==> config.mk <==
export PLATFORM = asap7
export DESIGN_NAME = io_port_controller
export DESIGN_NICKNAME = d
export VERILOG_FILES = /design/src/rtl/io_port_controller.sv
export SDC_FILE = /design/constraint.sdc
export NUM_CORES = 1
export LEC_CHECK = 0
export BUFFER_PORTS_ARGS = -buffer_cell BUFx2_ASAP7_75t_R
export CELL_PAD_IN_SITES_DETAIL_PLACEMENT = 1
export CELL_PAD_IN_SITES_GLOBAL_PLACEMENT = 1
export CORE_UTILIZATION = 45
export CORNER = TC
export CTS_CLUSTER_DIAMETER = 5
export DETAILED_ROUTE_END_ITERATION = 10
export GPL_TIMING_DRIVEN = 1
export PLACE_DENSITY = 0.85
export SETUP_SLACK_MARGIN = 2.0
export SYNTH_ARGS = -nofsm -noshare
export SYNTH_HDL_FRONTEND = slang
export SYNTH_SLANG_ARGS = --single-unit
==> constraint.sdc <==
# times in ps, capacitances in fF
create_clock -name Clk -period 765 [get_ports Clk]
set_input_delay 76.5 -clock Clk [delete_from_list [all_inputs] [get_ports Clk]]
set_output_delay 76.5 -clock Clk [all_outputs]
set_load 0.5 [all_outputs]
==> src/rtl/io_port_controller.sv <==
// Processor-side I/O block: input-device FIFO feeding the CPU In port, and a
// CPU Out FIFO drained to an output device, plus the input-arrival interrupt.

module io_port_fifo #(
  parameter int DEPTH = 4,
  parameter int WIDTH = 16
) (
  input  logic                     clk,
  input  logic                     rst_n,
  input  logic                     push,
  input  logic                     pop,
  input  logic [WIDTH-1:0]         wr_data,
  output logic [WIDTH-1:0]         rd_data,
  output logic [$clog2(DEPTH):0]   count
);
  localparam int AW = $clog2(DEPTH);

  logic [WIDTH-1:0] mem [DEPTH];
  logic [AW:0]      wr_ptr;
  logic [AW:0]      rd_ptr;

  // The top bit is the wrap bit, so plain binary increment wraps the index
  // and toggles it.
  always_ff @(posedge clk or negedge rst_n) begin
    if (!rst_n) begin
      wr_ptr <= '0;
      rd_ptr <= '0;
    end else begin
      if (push) wr_ptr <= wr_ptr + 1'b1;
      if (pop)  rd_ptr <= rd_ptr + 1'b1;
    end
  end

  // Contents are discarded by resetting the pointers; storage keeps stale data.
  always_ff @(posedge clk) begin
    if (push) mem[wr_ptr[AW-1:0]] <= wr_data;
  end

  assign rd_data = mem[rd_ptr[AW-1:0]];
  assign count   = wr_ptr - rd_ptr;
endmodule

module io_port_controller #(
  parameter int DEPTH = 4,
  parameter int WIDTH = 16
) (
  input  logic                     Clk,
  input  logic                     Rst,
  input  logic [WIDTH-1:0]         dev_in_data,
  input  logic                     dev_in_valid,
  output logic                     dev_in_ready,
  output logic [WIDTH-1:0]         cpu_in,
  input  logic                     cpu_in_rd,
  input  logic [WIDTH-1:0]         cpu_out,
  input  logic                     cpu_out_wr,
  output logic [WIDTH-1:0]         dev_out_data,
  output logic                     dev_out_valid,
  input  logic                     dev_out_ready,
  input  logic                     int_en,
  output logic                     Int,
  output logic [$clog2(DEPTH):0]   in_count,
  output logic                     ovf,
  input  logic                     ovf_clr
);
  localparam int AW = $clog2(DEPTH);
  localparam logic [AW:0] CNT_FULL = DEPTH[AW:0];

  logic [WIDTH-1:0] in_head;
  logic [WIDTH-1:0] out_head;
  logic [AW:0]      in_cnt;
  logic [AW:0]      out_cnt;
  logic             in_full;
  logic             in_empty;
  logic             out_full;
  logic             out_empty;
  logic             in_push;
  logic             in_pop;
  logic             out_push;
  logic             out_pop;
  logic             out_drop;

  // Full/empty come from registered pointers only, so reset clears them at once.
  assign in_full   = (in_cnt == CNT_FULL);
  assign in_empty  = (in_cnt == '0);
  assign out_full  = (out_cnt == CNT_FULL);
  assign out_empty = (out_cnt == '0);

  assign in_push  = dev_in_valid && !in_full;
  assign in_pop   = cpu_in_rd && !in_empty;
  assign out_pop  = !out_empty && dev_out_ready;
  // A drain on the same edge frees the slot the write lands in.
  assign out_push = cpu_out_wr && (!out_full || out_pop);
  assign out_drop = cpu_out_wr && out_full && !out_pop;

  io_port_fifo #(.DEPTH(DEPTH), .WIDTH(WIDTH)) u_in_fifo (
    .clk     (Clk),
    .rst_n   (Rst),
    .push    (in_push),
    .pop     (in_pop),
    .wr_data (dev_in_data),
    .rd_data (in_head),
    .count   (in_cnt)
  );

  io_port_fifo #(.DEPTH(DEPTH), .WIDTH(WIDTH)) u_out_fifo (
    .clk     (Clk),
    .rst_n   (Rst),
    .push    (out_push),
    .pop     (out_pop),
    .wr_data (cpu_out),
    .rd_data (out_head),
    .count   (out_cnt)
  );

  assign dev_in_ready  = !in_full;
  assign cpu_in        = in_empty ? '0 : in_head;
  assign in_count      = in_cnt;
  assign dev_out_valid = !out_empty;
  assign dev_out_data  = out_empty ? '0 : out_head;

  // Interrupt only on the empty-to-non-empty transition of the input FIFO.
  always_ff @(posedge Clk or negedge Rst) begin
    if (!Rst) begin
      Int <= 1'b0;
    end else begin
      Int <= in_push && in_empty && int_en;
    end
  end

  // A new drop wins over a clear on the same edge.
  always_ff @(posedge Clk or negedge Rst) begin
    if (!Rst) begin
      ovf <= 1'b0;
    end else if (out_drop) begin
      ovf <= 1'b1;
    end else if (ovf_clr) begin
      ovf <= 1'b0;
    end
  end
endmodule

==> results.yml, run 1 <==
clock_tree:
  clock-root-buffer: "BUFx4"
  cts_tree: "built"
  cts_made_buffers: 17
  path_clk_slew_ps: 16
  clk_path_buf_depth: 2
  cts.sinks: 142
  clk_latency_ps: 86
  cts_htree_levels: 4
  cts_resized: 0
  cts_hold_buf: 1
  postCtsSetupBuffers: 0
final_layout:
  final_common_cell: "OA211x2"
  final_cell_mix: "OA211x2 (130), DFFHQNx1 (128), INVx1 (123)"
  nets: 900
  regArea_um2: 42.63
  instances_no_fill: 980
  multiInputGateArea_um2: 49.44
  diodes: 0
  final_util: 0.5095
  syn2layout_area_growth_pct: 10.47
  drive_gt1_frac: 0.4161
  fill_cells: 1496
place:
  dp.cells: 948
  dpl.hpwl_mm: 1.380
  io_buffers: 78
  place.gp.congestion: 0.5494
setup_path:
  reg2reg_slack_ps: 163
  critPathLaunchType: "register"
  cp-startpoint: "u_in_fifo.rd_ptr[0]"
  cp_slowest_cell: "DFFASRHQNx1"
  r2r-end: "u_in_fifo.mem[0][5]"
  cp_top_family: "buffers and inverters"
  arrival_ps: 626
  endpoint_kind: "primary output"
  cp_max_fo: 42
  timing.rr.start: "u_in_fifo.rd_ptr[0]"
  path_cells: "INVx1 > AND2x2 > FAx1 > XOR2x1 > XOR2x2 > INVx2 > OR2x2 > OA21x2 > BUFx2"
  crit_cells: 9
  critPathMaxStageDelay_ps: 115
  path_class: "reg -> out"
  endpoint: "cpu_in[3]"
  cp_num_buf_inv: 3
  crit_required_ps: 689
  r2r_cells: 8
yosys:
  synthDistinctLibCells: 34
  synthArstFlopShare: 0.09859
  synth_area_um2: 103.2
  synthCells: 808
  yosys_most_used_dff: "DFFHQNx1"
  yosysWarnings: 1
  ys_seq_area_frac: 0.4132
  syn_area_per_cell_um2: 0.1277
  synthTopCellsByArea: "DFFHQNx1 (36%), OA211x2 (15%), AO21x1 (5.8%)"
  synth_top_area_frac: 0.3617
  synth-seq-cells: 142
  synth_area_leader_cell: "DFFHQNx1"
timing:
  fin_skew_ps: 7.138
  max_slew_margin: 0.3001
  drv_slew: 0
  setup_viol: 0
  finalCritPeriodShare: 0.9177
  period_minus_slack_ps: 702.0
  hold_viol: 0
  rsz0062_at_grt: "no"
  tns_ps: 0
  fmax_ghz: 1.424
  worst_pin_slew_ps: 224.0
power:
  p_int_w: 0.0009787
  pwr-share-seq: 0.320
  vdd_ir_drop_max_uv: 3697
  swShare: 0.3597
  power_switching_w: 0.0005498
  p_clk_frac: 0.169
  p_comb_frac: 0.511
  cellLeakagePower_nw: 96.32
  powerDensity_mw_per_mm2: 13410
route:
  route.m3.wl_mm: 1.146
  wl_per_cell_um: 2.271
  first_pass_iters: 4
  m2_length_um: 837
  vias: 7348
  drt-total-wl_mm: 2.226
  drc: 0
  m4_length_um: 197
  drtIter0Drc: 184
  ant_nets: 0
  drt-vias-per-instance: 7.498
job:
  maxCapViolations: 0
global_route:
  grt_pass1_wl_mm: 3.454
  grt_max_degree: 75
  track_usage: 0.09060
  grt-ovfl-total: 0
  grt_pass1_vias: 6748
die:
  dieArea_um2: 293.8
  die_y_um: 17.14
  fp.dieW_um: 17.14
  boundaryPins: 79
  core_area_um2: 223.7
  initial_core_util: 0.4612
  rows: 55
outcome:
  status: "finished, final reports clean"
min_path:
  hold_class: "in -> async"
synth_stat cells (2+ instances only):
master,instances
DFFHQNx1,128
INVx1,123
AOI21x1,23
OR2x2,2
BUFx6f,7
AND2x2,2
BUFx2,44
DFFASRHQNx1,14
NOR2x1,2
AND3x1,40
XNOR2x1,2
OR3x1,18
NAND2x2,2
OAI21x1,4
OA21x2,52
XNOR2x2,12
XOR2x2,5
OA211x2,130
AO21x2,38
BUFx3,12
NAND2x1,65
AO21x1,68
AND4x1,2
BUFx4f,3
area by class of cell:
cell class              count  share of cell area
tie cells                  14            0.005372
flip-flops and latches    142              0.3740
repair buffers             85             0.05551
well taps                 110             0.02814
clock buffers              26             0.05270
inverters                 124             0.04771
multi-input cells         475              0.4337
clock inverters             4            0.002814
state kept, by name (all words and copies together), names as in the netlist:
signal             count
u_out_fifo.rd_ptr      3
u_in_fifo.wr_ptr       3
ovf                    1
u_out_fifo.wr_ptr      3
Int                    1
u_in_fifo.rd_ptr       3
u_in_fifo.mem         64
u_out_fifo.mem        64
logic make-up after synthesis:
group,after synthesis,synth area share
AOI/OAI and AO/OA,316,0.3256
buffers and inverters,190,0.1072
DFF,142,0.4132
and+or+nand+nor,138,0.1201
xor gates and xnor gates,20,0.03151
adders and majority gates,1,0.001978
other,1,0.0004239
worst min-delay path by stage:
stage | slack (ps) | depth (start not counted) | end
2_1_floorplan | 51 | 1 | u_in_fifo.mem[2][8]
3_3_place_gp | 53 | 1 | u_in_fifo.mem[2][8]
3_5_place_dp | 53 | 1 | u_in_fifo.mem[3][14]
4_1_cts | 1 | 2 | ovf
5_1_grt | 9 | 2 | u_in_fifo.wr_ptr[0]
6_report | 9 | 2 | u_out_fifo.rd_ptr[1]
power by group through the flow:
stage | combinational [W] | sequential [W] | clock, W
after floorplan | 0.000687 | 0.000480 | 0
after global placement | 0.000771 | 0.000496 | 0
after detailed placement | 0.000779 | 0.000498 | 0
after CTS | 0.000784 | 0.000490 | 0.000259
after global routing | 0.000820 | 0.000496 | 0.000266
final | 0.000781 | 0.000489 | 0.000258
metal layers:
metal | vias up | part of all wire | global-route usage
M4 | 46 | 0.088 | 0.02636
M7 | - | 0 | 0
M6 | 0 | 0 | 0
M3 | 382 | 0.51 | 0.1932
M1 | 2838 | - | -
M2 | 4082 | 0.38 | 0.2009
M5 | 0 | 0.020 | 0.01832
through the flow:
step | hold slack [ps] | worst slack (ps) | power, W | area [µm²]
3_3_place_gp | 52.64 | 174.1 | 0.001266 | 107.5
6_report | 8.784 | 62.98 | 0.001529 | 114.0
3_5_place_dp | 52.98 | 165.6 | 0.001277 | 107.5
5_1_grt | 8.555 | 42.10 | 0.001582 | 114.0
2_1_floorplan | 51.41 | 325.9 | 0.001167 | 103.8
4_1_cts | 1.026 | 70.83 | 0.001533 | 113.9
worst register-to-register path: stages (launching register included):
cell and delay [ps]:
DFFASRHQNx1 118, INVx1 85, AND2x2 46, FAx1 30
XOR2x1 31, XOR2x2 72, BUFx3 72, OAI21x1 89
AO21x2 46
Power figures use the tool's default switching activity.
==> run 2: changes to the inputs <==
- CORE_ASPECT_RATIO: unset -> 1.1
==> run 2 against run 1 <==
Net effect: cell count grew 0.92%; worst setup slack gained 40 ps; die area is essentially flat; worst hold slack gained 0.34 ps; critical path type unchanged; register-to-register slack gained 10 ps; sequential share of layout area shrank 0.39 points; fmax grew 6.1%; clock skew shrank 1.4 ps; total power shrank 0.63%; sequential power grew 2%; cell area grew 1.0%.
==> results.yml, run 2 (synthesized netlist as in run 1, its figures left out) <==
timing:
  tns_ps: 0
  rsz0062_at_grt: "no"
  hold_slack_ps: 9.121
  worst_slack_ps: 103.3
  max_slew_margin: 0.3877
  worst_pin_slew_ps: 195.9
  fmax_ghz: 1.511
  fin_skew_ps: 5.714
  drv_slew: 0
  setup_viol: 0
  period_minus_slack_ps: 661.7
  finalCritPeriodShare: 0.8650
  hold_viol: 0
route:
  drtIter0Drc: 176
  vias: 7323
  m4_length_um: 180
  m2_length_um: 844
  drt-total-wl_mm: 2.189
  first_pass_iters: 4
  ant_nets: 0
  wl_per_cell_um: 2.213
  drc: 0
  route.m3.wl_mm: 1.126
  drt-vias-per-instance: 7.404
setup_path:
  cp-startpoint: "u_in_fifo.rd_ptr[0]"
  timing.rr.start: "u_in_fifo.rd_ptr[0]"
  critPathLaunchType: "register"
  cp_max_fo: 72
  crit_required_ps: 689
  arrival_ps: 585
  path_class: "reg -> out"
  endpoint_kind: "primary output"
final_layout:
  nets: 901
  final_common_cell: "OA211x2"
  syn2layout_area_growth_pct: 11.63
  final_cell_mix: "OA211x2 (130), DFFHQNx1 (128), INVx1 (123)"
  diodes: 0
  drive_gt1_frac: 0.4181
place:
  dpl.hpwl_mm: 1.392
  place.gp.congestion: 0.5416
  preCtsSetupSlack_ps: 189.6
  io_buffers: 78
power:
  vdd_ir_drop_max_uv: 5309
  p_clk_frac: 0.166
  swShare: 0.3701
  pwr-share-seq: 0.329
  p_comb_frac: 0.505
  p_int_w: 0.0009567
  powerDensity_mw_per_mm2: 13190
  cellLeakagePower_nw: 96.00
  power_switching_w: 0.0005622
clock_tree:
  cts.sinks: 142
  cts_resized: 0
  cts_hold_buf: 2
  clk_path_buf_depth: 2
  clock-root-buffer: "BUFx4"
  cts_tree: "built"
  cts_made_buffers: 17
  postCtsSetupBuffers: 0
  clk_latency_ps: 84
  path_clk_slew_ps: 17
  cts_htree_levels: 4
die:
  die_y_um: 17.88
  boundaryPins: 79
  rows: 58
  initial_core_util: 0.4587
  dieArea_um2: 293.9
  fp.dieW_um: 16.44
  core_area_um2: 224.9
global_route:
  track_usage: 0.09105
  grt_pass1_vias: 6895
  grt-ovfl-total: 0
  grt_pass1_wl_mm: 3.443
  grt_max_degree: 73
job:
  maxCapViolations: 0
min_path:
  hold_class: "in -> async"
outcome:
  status: "finished, final reports clean"
==> run 2: cell count changes in the layout (fill, tap and decap cells not counted), sizes merged <==
cell and delta:
INV +1, BUF -3, CKINVDC +5
==> run 2: area by class of cell <==
type | instances | area [µm²]
fillers | 1529 | 109.8
multi-input cells | 475 | 49.44
flip-flops and latches | 142 | 42.63
repair buffers | 86 | 6.415
inverters | 124 | 5.438
clock buffers | 22 | 5.001
well taps | 116 | 3.383
clock inverters | 10 | 2.260
tie cells | 14 | 0.6124
==> run 2: final timing paths <==
check / endpoint / slack (ps) / cells after the start
worst max-delay path: dev_in_ready / 103 / 8
min in group Clk: Int / 12 / 2
worst max register to register: u_in_fifo.wr_ptr[2] / 173 / 8
worst min-delay path: Int / 9 / 2
worst min register to register: u_in_fifo.mem[2][8] / 53 / 1
max in group asynchronous: u_out_fifo.rd_ptr[1] / 726 / 2
==> run 2: metrics by stage <==
step	cells	instance area, µm²	util	total power (W)
floorplan	821	103.8	-	0.001167
global placement	955	107.8	0.4791	0.001265
detailed placement	955	107.8	0.4791	0.001275
CTS	989	115.2	0.5121	0.001526
global route	989	115.2	0.5121	0.001577
finish	989	115.2	0.5121	0.001519
==> run 2: layer usage <==
metal  global-route usage  vias to the layer above  share of wire
M1                      -                     2843              -
M2                 0.2032                     4097           0.39
M3                 0.1930                      333           0.51
M4                0.02602                       50          0.082
M5                0.01985                        0          0.017
M6                      0                        0              0
M7                      0                        -              0
==> run 2: power by group through the flow <==
stage                     sequential (W)  clock, W  combinational, W
after detailed placement        0.000509         0          0.000766
after floorplan                 0.000480         0          0.000687
after global placement          0.000507         0          0.000758
after CTS                       0.000501  0.000254          0.000771
final                           0.000500  0.000253          0.000767
after global routing            0.000507  0.000260          0.000809
==> run 2: critical path: stages, from the launching register on <==
cell and delay, ps:
DFFASRHQNx1 111, INVx1 88, AND2x2 41, FAx1 22, XOR2x1 35, XOR2x2 40
BUFx3 74, OR2x2 48, BUFx2 18
